==> src/rtl/spm_ctrl_pkg.sv <==
// spm_ctrl_pkg
// Shared definitions for the spm_ctrl sequencing controller.
//   spm_ctrl_state_t : controller FSM states (IDLE / RUN / DONE)
//   cnt_w(width)     : bit width of the RUN cycle counter, which has to
//                      reach 2*width inclusive
package spm_ctrl_pkg;

  typedef enum logic [1:0] {
    IDLE = 2'd0,
    RUN  = 2'd1,
    DONE = 2'd2
  } spm_ctrl_state_t;

  function automatic int cnt_w(input int width);
    return $clog2(2 * width + 1);
  endfunction

endpackage

==> src/rtl/spm_ctrl_spm.sv <==
// spm
// Serial-parallel signed multiplier. The multiplicand is applied in
// parallel on x; the multiplier arrives one bit per cycle on y, LSB first,
// sign-extended by the driver for as many cycles as product bits are
// wanted. Each cycle one product bit is produced, LSB first, and it appears
// registered on p in the following cycle.
// Ports:
//   clk  in   1     clock, rising edge
//   rst  in   1     asynchronous active-high reset, clears the accumulator
//   x    in   SIZE  signed multiplicand (parallel)
//   y    in   1     current multiplier bit (serial)
//   p    out  1     registered product bit
module spm #(
  parameter int SIZE = 32
) (
  input  logic            clk,
  input  logic            rst,
  input  logic [SIZE-1:0] x,
  input  logic            y,
  output logic            p
);

  // The running partial sum is kept as a signed value one bit wider than x.
  // Adding a sign-extended x and shifting right arithmetically keeps it
  // bounded by |x|, so SIZE+1 bits hold it and SIZE+2 bits hold the sum.
  logic [SIZE:0]   acc_q, acc_d;
  logic            p_q, p_d;
  logic [SIZE+1:0] sum;

  always_comb begin
    sum   = {acc_q[SIZE], acc_q} + (y ? {{2{x[SIZE-1]}}, x} : '0);
    p_d   = sum[0];
    acc_d = sum[SIZE+1:1];
  end

  always_ff @(posedge clk or posedge rst) begin
    if (rst) begin
      acc_q <= '0;
      p_q   <= 1'b0;
    end else begin
      acc_q <= acc_d;
      p_q   <= p_d;
    end
  end

  assign p = p_q;

endmodule

==> src/rtl/spm_ctrl.sv <==
// spm_ctrl
// Sequencing controller wrapped around the serial-parallel multiplier spm.
// Accepts a signed operand pair over a valid/ready handshake, streams the
// multiplier into spm LSB-first with sign extension, reassembles the serial
// product and returns the 2*WIDTH-bit signed product over a second
// valid/ready handshake. spm is held in reset whenever no operation runs.
// Ports:
//   clk        in   1        clock, rising edge
//   rst_n      in   1        asynchronous active-low reset
//   in_valid   in   1        operand pair offered
//   in_ready   out  1        controller idle and able to accept
//   mc         in   WIDTH    signed multiplicand
//   mp         in   WIDTH    signed multiplier
//   abort      in   1        cancel the operation in flight (RUN only)
//   out_valid  out  1        prod holds a finished result
//   out_ready  in   1        consumer takes the result
//   prod       out  2*WIDTH  signed product mc*mp
//   busy       out  1        multiplication in progress
module spm_ctrl
  import spm_ctrl_pkg::*;
#(
  parameter int WIDTH = 32
) (
  input  logic               clk,
  input  logic               rst_n,
  input  logic               in_valid,
  output logic               in_ready,
  input  logic [WIDTH-1:0]   mc,
  input  logic [WIDTH-1:0]   mp,
  input  logic               abort,
  output logic               out_valid,
  input  logic               out_ready,
  output logic [2*WIDTH-1:0] prod,
  output logic               busy
);

  localparam int                 CNT_W    = cnt_w(WIDTH);
  localparam logic [CNT_W-1:0]   CNT_LAST = CNT_W'(2 * WIDTH);

  spm_ctrl_state_t      state_q, state_d;
  logic [CNT_W-1:0]     cnt_q, cnt_d;
  logic [WIDTH-1:0]     x_q, x_d;
  logic [WIDTH-1:0]     y_sh_q, y_sh_d;
  logic [2*WIDTH-1:0]   prod_sh_q, prod_sh_d;
  logic [2*WIDTH-1:0]   prod_q, prod_d;
  logic                 out_valid_q, out_valid_d;
  logic                 spm_rst_q, spm_rst_d;

  logic                 spm_rst;
  logic                 spm_p;
  logic [2*WIDTH-1:0]   prod_cap;

  // spm must clear the instant rst_n drops, not only at the next edge, so
  // the chip reset is ORed in combinationally with the registered hold.
  assign spm_rst = ~rst_n | spm_rst_q;

  spm #(
    .SIZE (WIDTH)
  ) u_spm (
    .clk (clk),
    .rst (spm_rst),
    .x   (x_q),
    .y   (y_sh_q[0]),
    .p   (spm_p)
  );

  // spm.p carries the product bit of the previous RUN cycle, so it is
  // shifted in from the top; after 2*WIDTH captures bit 0 sits at the LSB.
  assign prod_cap = {spm_p, prod_sh_q[2*WIDTH-1:1]};

  always_comb begin
    state_d     = state_q;
    cnt_d       = cnt_q;
    x_d         = x_q;
    y_sh_d      = y_sh_q;
    prod_sh_d   = prod_sh_q;
    prod_d      = prod_q;
    out_valid_d = out_valid_q;
    spm_rst_d   = spm_rst_q;

    case (state_q)
      IDLE: begin
        if (in_valid) begin
          x_d       = mc;
          y_sh_d    = mp;
          cnt_d     = '0;
          prod_sh_d = '0;
          spm_rst_d = 1'b0;
          state_d   = RUN;
        end
      end

      RUN: begin
        // abort is checked first so it also beats the final capture cycle
        if (abort) begin
          spm_rst_d = 1'b1;
          state_d   = IDLE;
        end else begin
          // refilling with the sign bit keeps feeding mp[WIDTH-1] once
          // the real multiplier bits are exhausted
          y_sh_d = {y_sh_q[WIDTH-1], y_sh_q[WIDTH-1:1]};
          cnt_d  = cnt_q + CNT_W'(1);
          if (cnt_q != '0) begin
            prod_sh_d = prod_cap;
          end
          if (cnt_q == CNT_LAST) begin
            prod_d      = prod_cap;
            out_valid_d = 1'b1;
            spm_rst_d   = 1'b1;
            state_d     = DONE;
          end
        end
      end

      DONE: begin
        if (out_ready) begin
          out_valid_d = 1'b0;
          state_d     = IDLE;
        end
      end

      default: begin
        out_valid_d = 1'b0;
        spm_rst_d   = 1'b1;
        state_d     = IDLE;
      end
    endcase
  end

  always_ff @(posedge clk or negedge rst_n) begin
    if (!rst_n) begin
      state_q     <= IDLE;
      cnt_q       <= '0;
      x_q         <= '0;
      y_sh_q      <= '0;
      prod_sh_q   <= '0;
      prod_q      <= '0;
      out_valid_q <= 1'b0;
      spm_rst_q   <= 1'b1;
    end else begin
      state_q     <= state_d;
      cnt_q       <= cnt_d;
      x_q         <= x_d;
      y_sh_q      <= y_sh_d;
      prod_sh_q   <= prod_sh_d;
      prod_q      <= prod_d;
      out_valid_q <= out_valid_d;
      spm_rst_q   <= spm_rst_d;
    end
  end

  // Outputs come straight from registers; nothing combinational from inputs.
  assign in_ready  = (state_q == IDLE);
  assign busy      = (state_q == RUN);
  assign out_valid = out_valid_q;
  assign prod      = prod_q;

endmodule

==> config.mk <==
export PLATFORM = ihp-sg13g2
export DESIGN_NAME = spm_ctrl
export DESIGN_NICKNAME = d
export VERILOG_FILES = /design/src/rtl/spm_ctrl_pkg.sv /design/src/rtl/spm_ctrl_spm.sv /design/src/rtl/spm_ctrl.sv
export SDC_FILE = /design/constraint.sdc
export NUM_CORES = 1
export LEC_CHECK = 0
export ABC_AREA = 1
export BUFFER_PORTS_ARGS = -buffer_cell sg13g2_buf_2
export CAP_MARGIN = 15
export CORE_MARGIN = 20
export CORE_UTILIZATION = 35
export DETAILED_ROUTE_END_ITERATION = 8
export PLACE_DENSITY = 0.54
export SLEW_MARGIN = 20
export SYNTH_ARGS = -nofsm -noshare
export SYNTH_HDL_FRONTEND = slang
export SYNTH_SLANG_ARGS = --single-unit
==> constraint.sdc <==
create_clock -name clk -period 2.27 [get_ports clk]
set_input_delay 0.3405 -clock clk [delete_from_list [all_inputs] [get_ports clk]]
set_output_delay 0.3405 -clock clk [all_outputs]
set_load 0.01 [all_outputs]
== Yosys cells after proc, flatten, opt, wreduce, memory -nomap -nowiden ==
Index checks and enable logic that the tools add are counted.
W data, S select, Z words.

* Shift operators: 0
* Reductions and logical operators: 11
* Order comparisons: 0
* Equal/unequal tests: 9
* Multipliers: 0
* Bitwise logic cells: 6
* Multiplexer cells: 23
* Div/mod/pow operators: 0
* Add/subtract/negate cells: 2

{| class="wikitable"
|+ Operator list
! kind !! count
|-
| $mux W64 || 3
|-
| $pmux W64 S2 || 1
|-
| $pmux W32 S2 || 1
|-
| $add A34 B34 Y34 || 1
|-
| $mux W34 || 1
|-
| $mux W32 || 1
|-
| $mux W31 || 1
|-
| $reduce_and A3 Y1 || 5
|-
| $mux W7 || 2
|-
| $pmux W7 S2 || 1
|-
| $mux W2 || 4
|-
| $reduce_and A4 Y1 || 2
|-
| $add A7 B1 Y7 const B || 1
|-
| $eq A7 B7 Y1 const B || 1
|-
| $reduce_bool A7 Y1 || 1
|-
| $ne A2 B2 Y1 const B || 3
|-
| $pmux W1 S3 || 2
|-
| $pmux W2 S3 || 1
|-
| $mux W1 || 5
|-
| $not A1 Y1 || 5
|-
| $ne A2 B1 Y1 const B || 2
|-
| $ne A3 B2 Y1 const B || 1
|-
| $eq A2 B1 Y1 const B || 1
|-
| $eq A2 B2 Y1 const B || 1
|-
| other kinds (4) || 4
|}

* Bits in latches: 0
* Register bits: 237
* Memories kept: 0
* Memory bits (read-only): 0
* Word-level logic and storage cells: 62
* Input bits: 69
* RAM bits: 0
* Output and inout port bits: 67

== Logic depth before layout (Yosys ltp) ==
Gate-level depths: netlist of the first run.

* Depth after elaboration: 4
* Mapped depth: 31
* Depth with buffers taken out: 30

== By module ==
Synthesis of the first run repeated with hierarchy kept, for this count alone.

* Cell total of the unflattened synthesis: 1204
* Area, all modules: 20078.1 sq um

{| class="wikitable"
|+ By module, submodules not included
! module !! sequential area each (sq um) !! cells an instance !! instances !! area an instance (sq um)
|-
| spm_ctrl || 9895.7 || 858 || 1 || 15600.2
|-
| spm || 1665.6 || 346 || 1 || 4477.9
|}

== Worst setup path after synthesis of the first run ==
OpenSTA, ideal clock, no wires.

* Kind: flip-flop to flip-flop
* Start point: reg y_sh_q[0]
* End point: reg u_spm.acc_q[31]
* Stages on the path, launching flop included: 32
* Slack: 0.225 ns
* Required time: 2.151 ns
* Path buffers: 1
* Library setup time: 0.119 ns
* Arrival: 1.926 ns
* Period minus slack after synthesis: 2.045 ns
* Path through: dfrbpq_1 buf_16 nand3_1 o21ai_1 nand2_2 nand3_1 nand3_1 nand2_2 nand2_2 nand2_2 nand3_1 nand2_2 nand2_2 nand2_2 nand2_2 nand2_2 nand2_2 nand2_2 nand2_2 nand2_2 nand2_2 nand2_2 nand2_2 nand2_2 nand2_2 nand2_2 nand2_2 nand2_2 nand2_2 nand2_1 nand2_2 nand2_1

* Cells in the longest elaborated chain, start to end: 2

{| class="wikitable"
|+ Ends and longest elaborated chain
! what !! line !! text
|-
| start, declared || spm_ctrl.sv:43 || <nowiki>logic [WIDTH-1:0] y_sh_q, y_sh_d;</nowiki>
|-
| start signal, assigned || spm_ctrl.sv:144 || <nowiki>y_sh_q <= y_sh_d;</nowiki>
|-
| $mux W34 || spm_ctrl_spm.sv:31 || <nowiki>sum = {acc_q[SIZE], acc_q} + (y ? {{2{x[SIZE-1]}}, x} : '0);</nowiki>
|-
| $add A34 B34 Y34 || spm_ctrl_spm.sv:31 ||
|-
| via u_spm.sum[32] || spm_ctrl_spm.sv:28 || <nowiki>logic [SIZE+1:0] sum;</nowiki>
|-
| end signal, assigned || spm_ctrl_spm.sv:38 || <nowiki>acc_q <= '0;</nowiki>
|-
| end signal, assigned || spm_ctrl_spm.sv:41 || <nowiki>acc_q <= acc_d;</nowiki>
|-
| end, declared || spm_ctrl_spm.sv:26 || <nowiki>logic [SIZE:0] acc_q, acc_d;</nowiki>
|}

The timed path passes the listed nets, and every way through them passes these cells.
A chain may end at the register's enable or synchronous reset.

== Worst setup path in the final report of the first run ==
Same ends and word-level chain as after synthesis.

==> flow_metrics.tcl, run 1 <==
set metrics [dict create \
    power.density_nw_per_um2 660 \
    worst_pin_slew_ns 0.318 \
    grt_pass1_vias 8614 \
    reg2reg_to "u_spm.acc_q[31]" \
    hp-class "primary input to flop" \
    power_frac_seq_pct 48.5 \
    relSlewSlack_pct 87.3 \
    routabilityCongestion 0.538 \
    hold_buffers 0 \
    worstRegToRegCells 30 \
    synth_top_area_share_pct 60.1 \
    synth_ff_type "dfrbpq_1" \
    yosysWarnings 1 \
    seq_area_frac_synth_pct 60.1 \
    slew_violations 0 \
    wl_per_cell_um 24.2 \
    ys_types 24 \
    status "complete, no violations" \
    die_y_um 274 \
    setup_violations 0 \
    crit_type "flop to flop" \
    setup_tns_ns 0 \
    reg2reg_slack_ns 0.12 \
    dp.cells 1356 \
    grt_pass1_wl_um 54500 \
    fin_crit_sh_pct 94.7 \
    instances_no_fill 1420 \
    dieArea_um2 75300 \
    antenna_found_initial 0 \
    area_delta_synth_final_pct 19.2 \
    rows 61 \
    wl_metal2_um 16900 \
    top_layer_used "Metal4" \
    p_comb_share_pct 28.1 \
    grt-ovfl-total 0 \
    startpoint_type "flop" \
    fin_skew_ns 0.00978 \
    die_x_um 274 \
    synthTopCellsByArea "dfrbpq_1 60%, o21ai_1 7.1%, inv_1 5.1%, nor2_1 3.9%, nand3_1 3.7%" \
    ir_worst_vdd_uv 6760 \
    drv_cap 0 \
    track_usage_pct 5.98 \
    p_leak_nw 2060 \
    taps 0 \
    power.switching_mw 4.02 \
    drtAntennaViolNets 0 \
    clk_latency_ns 0.29 \
    port-buffer-count 135 \
    cp_max_fo 6 \
    coreArea_um2 53900 \
    worstPathArrival_ns 2.31 \
    yosysTopAreaCell "dfrbpq_1" \
    netlist_area_um2 19200 \
    netlist_top_cells_count "236 x dfrbpq_1, 180 x inv_1, 150 x o21ai_1" \
    hold_path_end "cnt_q[1]" \
    max_freq_mhz 465 \
    final_nets 1488 \
    reg2reg_from "y_sh_q[0]" \
    hpwlAfterDp_um 26700 \
    slowest_delay_ns 0.22 \
    p_total_mw 15.1 \
    p_clk_share_pct 23.5 \
    dr.first_iter.drc_count 310 \
    start_util_pct 35.7 \
    via_count 8015 \
    avgSynthCellArea_um2 16.9 \
    clock_path_buffers 3 \
    cts_made_buffers 39 \
    totalWireLength_um 34400 \
    min_path_cells 2 \
    cts.sinks 236 \
    slowest_stage "dfrbpq_2" \
    path_clk_slew_ns 0.03 \
    htree_levels 3 \
    metal3_wirelength_um 17400 \
    grt_setup_unrepaired "yes" \
    dr_wl_metal4_um 188 \
    synth_most_common_cell "dfrbpq_1" \
    p_int_mw 11.1 \
    cts_tree "built" \
    synth_nets 1206 \
    root_buffer "buf_8" \
    required_ns 2.44 \
    insertedDiodeCount 0 \
    first_pass_iters 4 \
    drc 0 \
    final.min_clock_period_ns 2.15 \
    hold_start "in_valid" \
    drv_fanout 0 \
    grt_max_degree 9 \
    cp_common_cell "nand2_2" \
    switching_share_pct 26.6 \
    syn_inst 1137 \
    avgViaCountPerCell 5.64 \
    io_pins 136 \
    hold_violations 0 \
    drive_gt1_share_pct 16.2 \
    ys_ff_latch 236 \
    setup.worst_path.end_class "flop" \
]
[metal layers]
| metal | vias to the layer above | GRT usage [%] |
|---|---|---|
| Metal5 | - | 0 |
| Metal2 | 3509 | 13.0 |
| Metal4 | 0 | 0.0454 |
| Metal1 | 4479 | - |
| Metal3 | 27 | 11.0 |
[flip-flops by register name (all words and copies together), names as in the netlist]
register,count
spm_rst_q,1
state_q,2
prod_sh_q,63
u_spm.p,1
y_sh_q,32
cnt_q,7
x_q,32
prod,64
u_spm.acc_q,33
out_valid,1
[power groups by stage]
stage	registers (mW)	clock network (mW)	logic (mW)
after CTS	7.34	3.60	4.08
after detailed placement	7.39	0	4.05
after floorplan	7.31	0	3.03
after global placement	7.37	0	4.03
final	7.33	3.55	4.24
after global routing	7.40	3.76	4.80
[placed cells by master, fill, tap and decap left out, types with 35 or more instances in the layout]
cell type  Yosys  layout
buf_2          4     139
o21ai_1      150     150
nand2_1       88      86
nand2_2       42      44
inv_1        180     180
a221oi_1      35      35
nor2_1       104     104
a21oi_1       61      61
buf_1         55     158
nand3_1       78      78
dfrbpq_1     236     235
[cells by family after synthesis]
family	count (synthesis)	share of synthesized area (%)
xor+xnor	31	2.34
flops	236	60.1
mux	11	1.04
compound gates	248	12.7
buf+inv	240	7.60
simple gates	371	16.2
[critical path: cells and delay by family, from the launching register on]
family / cells / cell delay, ns
flip-flops: 1 / 0.22
AND/OR/NAND/NOR: 29 / 1.64
AO/OA/AOI/OAI: 1 / 0.18
[repair_timing]
item                       in CTS  in global routing
setup endpoints to repair       1                  9
pin swaps                       1                  4
resized for setup               0                  5
setup buffers                   1                 21
hold endpoints to repair        0                  0
gates cloned                    0                  0
[area by class of cell]
cell class                 instances  area, um2
sequential                       236      11600
timing repair buffer             301       2480
inverter                         180        980
clock buffer                      41       1660
clock inverter                     1       10.9
multi-input combinational        661       6210
fill                            3292      31000
[per-stage QoR]
step / hold slack [ns] / setup WS (ns) / utilization, % / cell area, um2
finish: 0.203 / 0.121 / 42.5 / 22900
global placement: 0.271 / 0.0778 / 39.1 / 21100
detailed placement: 0.280 / 0.00674 / 39.1 / 21100
CTS: 0.180 / 0.0176 / 42.2 / 22700
floorplan: 0.262 / 0.225 / - / 19200
global route: 0.189 / -0.0827 / 42.5 / 22900
[worst max-delay path by stage]
| stage | from | endpoint | slack [ns] | depth (start not counted) |
|---|---|---|---|---|
| floorplan | y_sh_q[0] | u_spm.acc_q[31] | 0.22 | 31 |
| detailed placement | y_sh_q[0] | u_spm.acc_q[31] | 0.007 | 31 |
| global placement | y_sh_q[0] | u_spm.acc_q[29] | 0.08 | 31 |
| global route | y_sh_q[0] | u_spm.acc_q[32] | -0.08 | 29 |
| finish | y_sh_q[0] | u_spm.acc_q[31] | 0.12 | 30 |
| CTS | y_sh_q[0] | u_spm.acc_q[31] | 0.02 | 31 |
No activity file was read; power rests on OpenSTA's default activity.
==> run 2: changes to the inputs <==
--- a/config.mk
+++ b/config.mk
@@ -5,13 +5,12 @@
 export SDC_FILE = /design/constraint.sdc
 export NUM_CORES = 1
 export LEC_CHECK = 0
-export ABC_AREA = 1
 export BUFFER_PORTS_ARGS = -buffer_cell sg13g2_buf_2
 export CAP_MARGIN = 15
 export CORE_MARGIN = 20
 export CORE_UTILIZATION = 35
 export DETAILED_ROUTE_END_ITERATION = 8
-export PLACE_DENSITY = 0.54
+export PLACE_DENSITY = 0.53
 export SLEW_MARGIN = 20
 export SYNTH_ARGS = -nofsm -noshare
 export SYNTH_HDL_FRONTEND = slang
==> flow_metrics.tcl, run 2 <==
set metrics [dict create \
    status "complete, no violations" \
    p_clk_share_pct 26.8 \
    top_layer_used "Metal4" \
    hold_violations 0 \
    ys_types 29 \
    grt_pass1_vias 9331 \
    drc 0 \
    muxShareOfSynthArea_pct 7.91 \
    antenna_found_initial 0 \
    via_count 8874 \
    place_ws_ns 0.0644 \
    p_int_mw 10.1 \
    area_delta_synth_final_pct 16.2 \
    root_buffer "buf_8" \
    instances_no_fill 1502 \
    power_frac_seq_pct 51.5 \
    power.switching_mw 3.25 \
    io_pins 136 \
    coreArea_um2 59700 \
    synth_ff_type "dfrbpq_1" \
    synthSimpleGateAreaFrac_pct 18.5 \
    yosysWarnings 1 \
    insertedDiodeCount 0 \
    die_x_um 287 \
    worst_pin_slew_ns 0.251 \
    synth_nets 1316 \
    metal3_wirelength_um 18500 \
    min_path_cells 3 \
    clk_latency_ns 0.29 \
    dieArea_um2 82300 \
    slew_violations 0 \
    synth_most_common_cell "dfrbpq_1" \
    cts_tree "built" \
    fin_crit_sh_pct 92.0 \
    synth_top_area_share_pct 54.2 \
    grt_max_degree 9 \
    track_usage_pct 6.21 \
    setup_tns_ns 0 \
    ys_ff_latch 236 \
    hpwlAfterDp_um 30000 \
    netlist_top_cells_count "236 x dfrbpq_1, 147 x nor2_1, 134 x o21ai_1" \
    grt_pass1_wl_um 61100 \
    worstRegToRegCells 13 \
    totalWireLength_um 38800 \
    die_y_um 287 \
    p_comb_share_pct 21.7 \
    syn_inst 1247 \
    synth_comb_area_leader "simple AND/OR/NAND/NOR gates" \
    startpoint_type "flop" \
    synth_compound_area_share_pct 9.07 \
    cts_made_buffers 39 \
    cp_max_fo 5 \
    final_nets 1570 \
    wl_per_cell_um 25.9 \
    wl_metal2_um 20100 \
    ir_worst_vdd_uv 9940 \
    largest_reg_flops 64 \
    max_freq_mhz 479 \
    required_ns 2.43 \
    routabilityCongestion 0.487 \
    dp.cells 1451 \
    final.min_clock_period_ns 2.09 \
    grt-ovfl-total 0 \
    dr_wl_metal4_um 319 \
    clock_path_buffers 3 \
    start_util_pct 35.8 \
    worstPathArrival_ns 2.25 \
    relSlewSlack_pct 90.0 \
    final_cell_mix "235 x dfrbpq_1, 164 x buf_1, 147 x nor2_1, 145 x buf_2, 134 x o21ai_1" \
    crit_type "flop to flop" \
    cts.sinks 236 \
    drtAntennaViolNets 0 \
    yosysTopAreaCell "dfrbpq_1" \
    final_common_cell "dfrbpq_1" \
    fin_skew_ns 0.0104 \
    switching_share_pct 24.4 \
    first_pass_iters 4 \
    grt_setup_unrepaired "no" \
    power.density_nw_per_um2 537 \
    seq_area_frac_synth_pct 54.2 \
    avgViaCountPerCell 5.91 \
    taps 0 \
    synthTopCellsByArea "dfrbpq_1 54%, mux2_1 7.9%, o21ai_1 5.7%, nor2_1 5.0%, nand3_1 3.9%" \
    drv_cap 0 \
    dr.first_iter.drc_count 283 \
    drive_gt1_share_pct 12.8 \
    rows 64 \
    hp-class "primary input to flop" \
    path_clk_slew_ns 0.03 \
    setup_violations 0 \
    port-buffer-count 135 \
    layout_setup_ws_ns 0.182 \
    avgSynthCellArea_um2 17.1 \
    synth-xor-area-share_pct 4.56 \
    p_total_mw 13.3 \
    setup.worst_path.end_class "flop" \
    p_leak_nw 2320 \
    htree_levels 3 \
    drv_fanout 0 \
    netlist_area_um2 21300 \
]
## run 2: path summary, 6_finish.rpt
check,start,to,slack (ns)
worst max-delay path,u_spm.acc_q[5],u_spm.acc_q[26],0.18
worst min-delay path,mc[26],x_q[26],0.20
worst max register to register,u_spm.acc_q[5],u_spm.acc_q[26],0.18
worst min register to register,u_spm.acc_q[32],u_spm.acc_q[31],0.29
max in group asynchronous,rst_n,x_q[17],1.10
min in group asynchronous,rst_n,prod[31],0.47
## run 2: final cells by class
cell class	instances	area, um2
clock buffers	41	1660
clock inverters	1	10.9
fillers	3644	34900
inverters	88	481
multi-input cells	825	8550
flip-flops and latches	236	11600
repair buffers	311	2540
## run 2: what timing repair did
action	4_1_cts	5_1_grt
setup buffers	0	9
gates resized for setup	0	4
hold buffers	0	0
setup endpoints to repair	0	10
## run 2: metal layers
metal / GRT usage [%] / vias to the layer above
Metal5: 0 / -
Metal4: 0.0368 / 0
Metal3: 10.7 / 79
Metal2: 14.4 / 3903
Metal1: - / 4892
## run 2: power by group through the flow
stage / combinational (mW) / clock (mW) / sequential (mW)
CTS: 2.85 / 3.63 / 6.86
global route: 3.24 / 3.79 / 6.93
finish: 2.89 / 3.58 / 6.86
global placement: 2.83 / 0 / 6.90
detailed placement: 2.84 / 0 / 6.90
floorplan: 2.39 / 0 / 6.64
## run 2: stage by stage
| step | util (%) | hold slack [ns] | cell area (um2) |
|---|---|---|---|
| 2_1_floorplan | - | 0.267 | 21300 |
| 3_3_place_gp | 38.6 | 0.278 | 23100 |
| 3_5_place_dp | 38.6 | 0.275 | 23100 |
| 4_1_cts | 41.4 | 0.173 | 24700 |
| 5_1_grt | 41.6 | 0.169 | 24800 |
| 6_report | 41.6 | 0.205 | 24800 |
## run 2: cell families (layout without fill, tap and decap cells)
logic type             count (synthesis)  in the layout
XOR/XNOR                              67             67
buffers and inverters                186            441
AO/OA/AOI/OAI                        200            200
multiplexers                          93             93
flip-flops                           236            236
AND/OR/NAND/NOR                      465            465
## run 2: worst max-delay path: stages (launching register included)
cell and delay [ns]:
dfrbpq_1 0.22, nand2_1 0.09, a221oi_1 0.21, and3_1 0.17
a221oi_1 0.09, or2_1 0.16, o21ai_1 0.15, a22oi_1 0.13
o21ai_1 0.16, a21o_1 0.17, buf_1 0.13, nand4_1 0.13
nand4_1 0.07, xnor2_1 0.09
==> run 3: changes to the inputs <==
--- a/config.mk
+++ b/config.mk
@@ -5,12 +5,14 @@
 export SDC_FILE = /design/constraint.sdc
 export NUM_CORES = 1
 export LEC_CHECK = 0
-export BUFFER_PORTS_ARGS = -buffer_cell sg13g2_buf_2
 export CAP_MARGIN = 15
 export CORE_MARGIN = 20
 export CORE_UTILIZATION = 35
+export CTS_CLUSTER_DIAMETER = 120
 export DETAILED_ROUTE_END_ITERATION = 8
-export PLACE_DENSITY = 0.53
+export DONT_BUFFER_PORTS = 1
+export PLACE_DENSITY = 0.5
+export SETUP_SLACK_MARGIN = 0.3
 export SLEW_MARGIN = 20
 export SYNTH_ARGS = -nofsm -noshare
 export SYNTH_HDL_FRONTEND = slang
==> flow_metrics.tcl, run 3 (synthesized netlist as in run 2, its figures left out) <==
set metrics [dict create \
    place_ws_ns 0.0844 \
    layout_setup_ws_ns 0.101 \
    reg2reg_from "u_spm.acc_q[0]" \
    die_y_um 287 \
    clock_path_buffers 3 \
    cts.sinks 236 \
    nFillCells 3615 \
    drc 0 \
    hp-class "primary input to flop" \
    setup_violations 0 \
    htree_levels 3 \
    reg2reg_slack_ns 0.10 \
    rows 64 \
    via_count 8703 \
    cts_made_buffers 39 \
    p_total_mw 13.8 \
    p_leak_nw 2360 \
    reg2reg_to "u_spm.acc_q[1]" \
    grt_pass1_vias 8867 \
    grt_setup_unrepaired "yes" \
    relSlewSlack_pct 75.7 \
    drtAntennaViolNets 0 \
    status "complete, no violations" \
    worstRegToRegCells 26 \
    io_pins 136 \
    max_freq_mhz 461 \
    fin_skew_ns 0.00861 \
    power.density_nw_per_um2 574 \
    path_clk_slew_ns 0.03 \
    startpoint_type "flop" \
    cts_tree "built" \
    taps 0 \
    slew_violations 0 \
    final_nets 1475 \
    fin_crit_sh_pct 95.5 \
    final_common_cell "dfrbpq_1" \
    ir_worst_vdd_uv 16000 \
    start_util_pct 35.8 \
    setup.worst_path.end_class "flop" \
    totalWireLength_um 39800 \
    routabilityCongestion 0.488 \
    worstPathArrival_ns 2.34 \
    hold_violations 0 \
    final_util_pct 40.4 \
    grt_pass1_wl_um 60300 \
    dieArea_um2 82300 \
    die_x_um 287 \
    drive_gt1_share_pct 8.03 \
    area_delta_synth_final_pct 13.1 \
    coreArea_um2 59700 \
    first_pass_iters 4 \
    whs_ns 0.149 \
    hold_start "mc[12]" \
    worst_pin_slew_ns 0.609 \
    drv_cap 0 \
    cp_max_fo 3 \
    drv_fanout 0 \
    hold_path_end "x_q[12]" \
    root_buffer "buf_8" \
    grt-ovfl-total 0 \
    grt_max_degree 204 \
    required_ns 2.44 \
    crit_type "flop to flop" \
    track_usage_pct 6.20 \
    clk_latency_ns 0.29 \
    insertedDiodeCount 0 \
    final.min_clock_period_ns 2.17 \
    port-buffer-count 0 \
    instances_no_fill 1407 \
    final_cell_mix "220 x dfrbpq_1, 179 x buf_1, 145 x nor2_1, 134 x o21ai_1, 93 x mux2_1" \
    avgViaCountPerCell 6.19 \
    dr.first_iter.drc_count 399 \
    antenna_found_initial 0 \
    largest_reg_flops 64 \
    dp.cells 1279 \
    hpwlAfterDp_um 27800 \
    wl_per_cell_um 28.3 \
    min_path_cells 2 \
]
[run 3: changes by cell type in the layout (fill, tap and decap cells not counted), moves of 15 or more]
cell      change
buf_2       -118
buf_1        +15
dfrbpq_2     +15
dfrbpq_1     -15
[run 3: how the worst max path moves through the flow]
stage                         from         endpoint  slack, ns
finish              u_spm.acc_q[0]   u_spm.acc_q[1]       0.10
detailed placement       y_sh_q[0]  u_spm.acc_q[25]       0.08
global route        u_spm.acc_q[0]   u_spm.acc_q[1]      -0.03
floorplan                   x_q[0]  u_spm.acc_q[31]       0.18
CTS                 u_spm.acc_q[0]  u_spm.acc_q[31]       0.27
global placement         y_sh_q[0]  u_spm.acc_q[25]       0.17
[run 3: worst max-delay path, cell delays in order, from the launching register on]
cell      delay (ns)
dfrbpq_2        0.18
a21o_1          0.12
a21oi_2         0.07
buf_1           0.08
buf_1           0.06
buf_1           0.07
buf_1           0.07
buf_1           0.06
buf_1           0.07
buf_1           0.07
buf_1           0.06
buf_1           0.06
buf_1           0.06
buf_1           0.06
buf_1           0.06
buf_1           0.06
buf_1           0.06
buf_1           0.07
buf_1           0.07
buf_1           0.06
buf_1           0.06
buf_1           0.07
buf_1           0.07
buf_1           0.07
xnor2_1         0.09
nand2_1         0.09
xnor2_1         0.10
[run 3: timing repair]
action                     in CTS  in global routing
setup endpoints to repair       9                 18
setup buffers                  65                 21
hold buffers                    0                  0
gates resized for setup        26                 33
pin swaps                      22                 29
[run 3: final cells by class]
type / count / area (um2) / share of cell area, %
Inverter: 88 / 481 / 1.99
Clock buffer: 41 / 1660 / 6.89
Multi-Input combinational cell: 825 / 8620 / 35.7
Clock inverter: 1 / 10.9 / 0.0451
Timing Repair Buffer: 216 / 1770 / 7.34
Sequential cell: 236 / 11600 / 48.0
[run 3: per-stage QoR]
step | cell area, um2 | setup TNS, ns
global placement | 21600 | 0
global route | 24100 | -0.0309
floorplan | 21300 | 0
CTS | 23800 | 0
finish | 24100 | 0
detailed placement | 21600 | 0
[run 3: power by group]
| part | switching, mW | internal, mW |
|---|---|---|
| Combinational | 1.71 | 1.66 |
| Sequential | 0.434 | 6.45 |
| Clock | 1.26 | 2.34 |
| Total | 3.40 | 10.4 |
[run 3: layer usage]
layer	global-route usage, %	wire length, um	part of all wire (%)	vias to the layer above
Metal5	0	0	0	-
Metal3	10.3	18100	45	93
Metal2	14.9	21200	53	3923
Metal1	-	-	-	4687
Metal4	0.0105	496	1.2	0
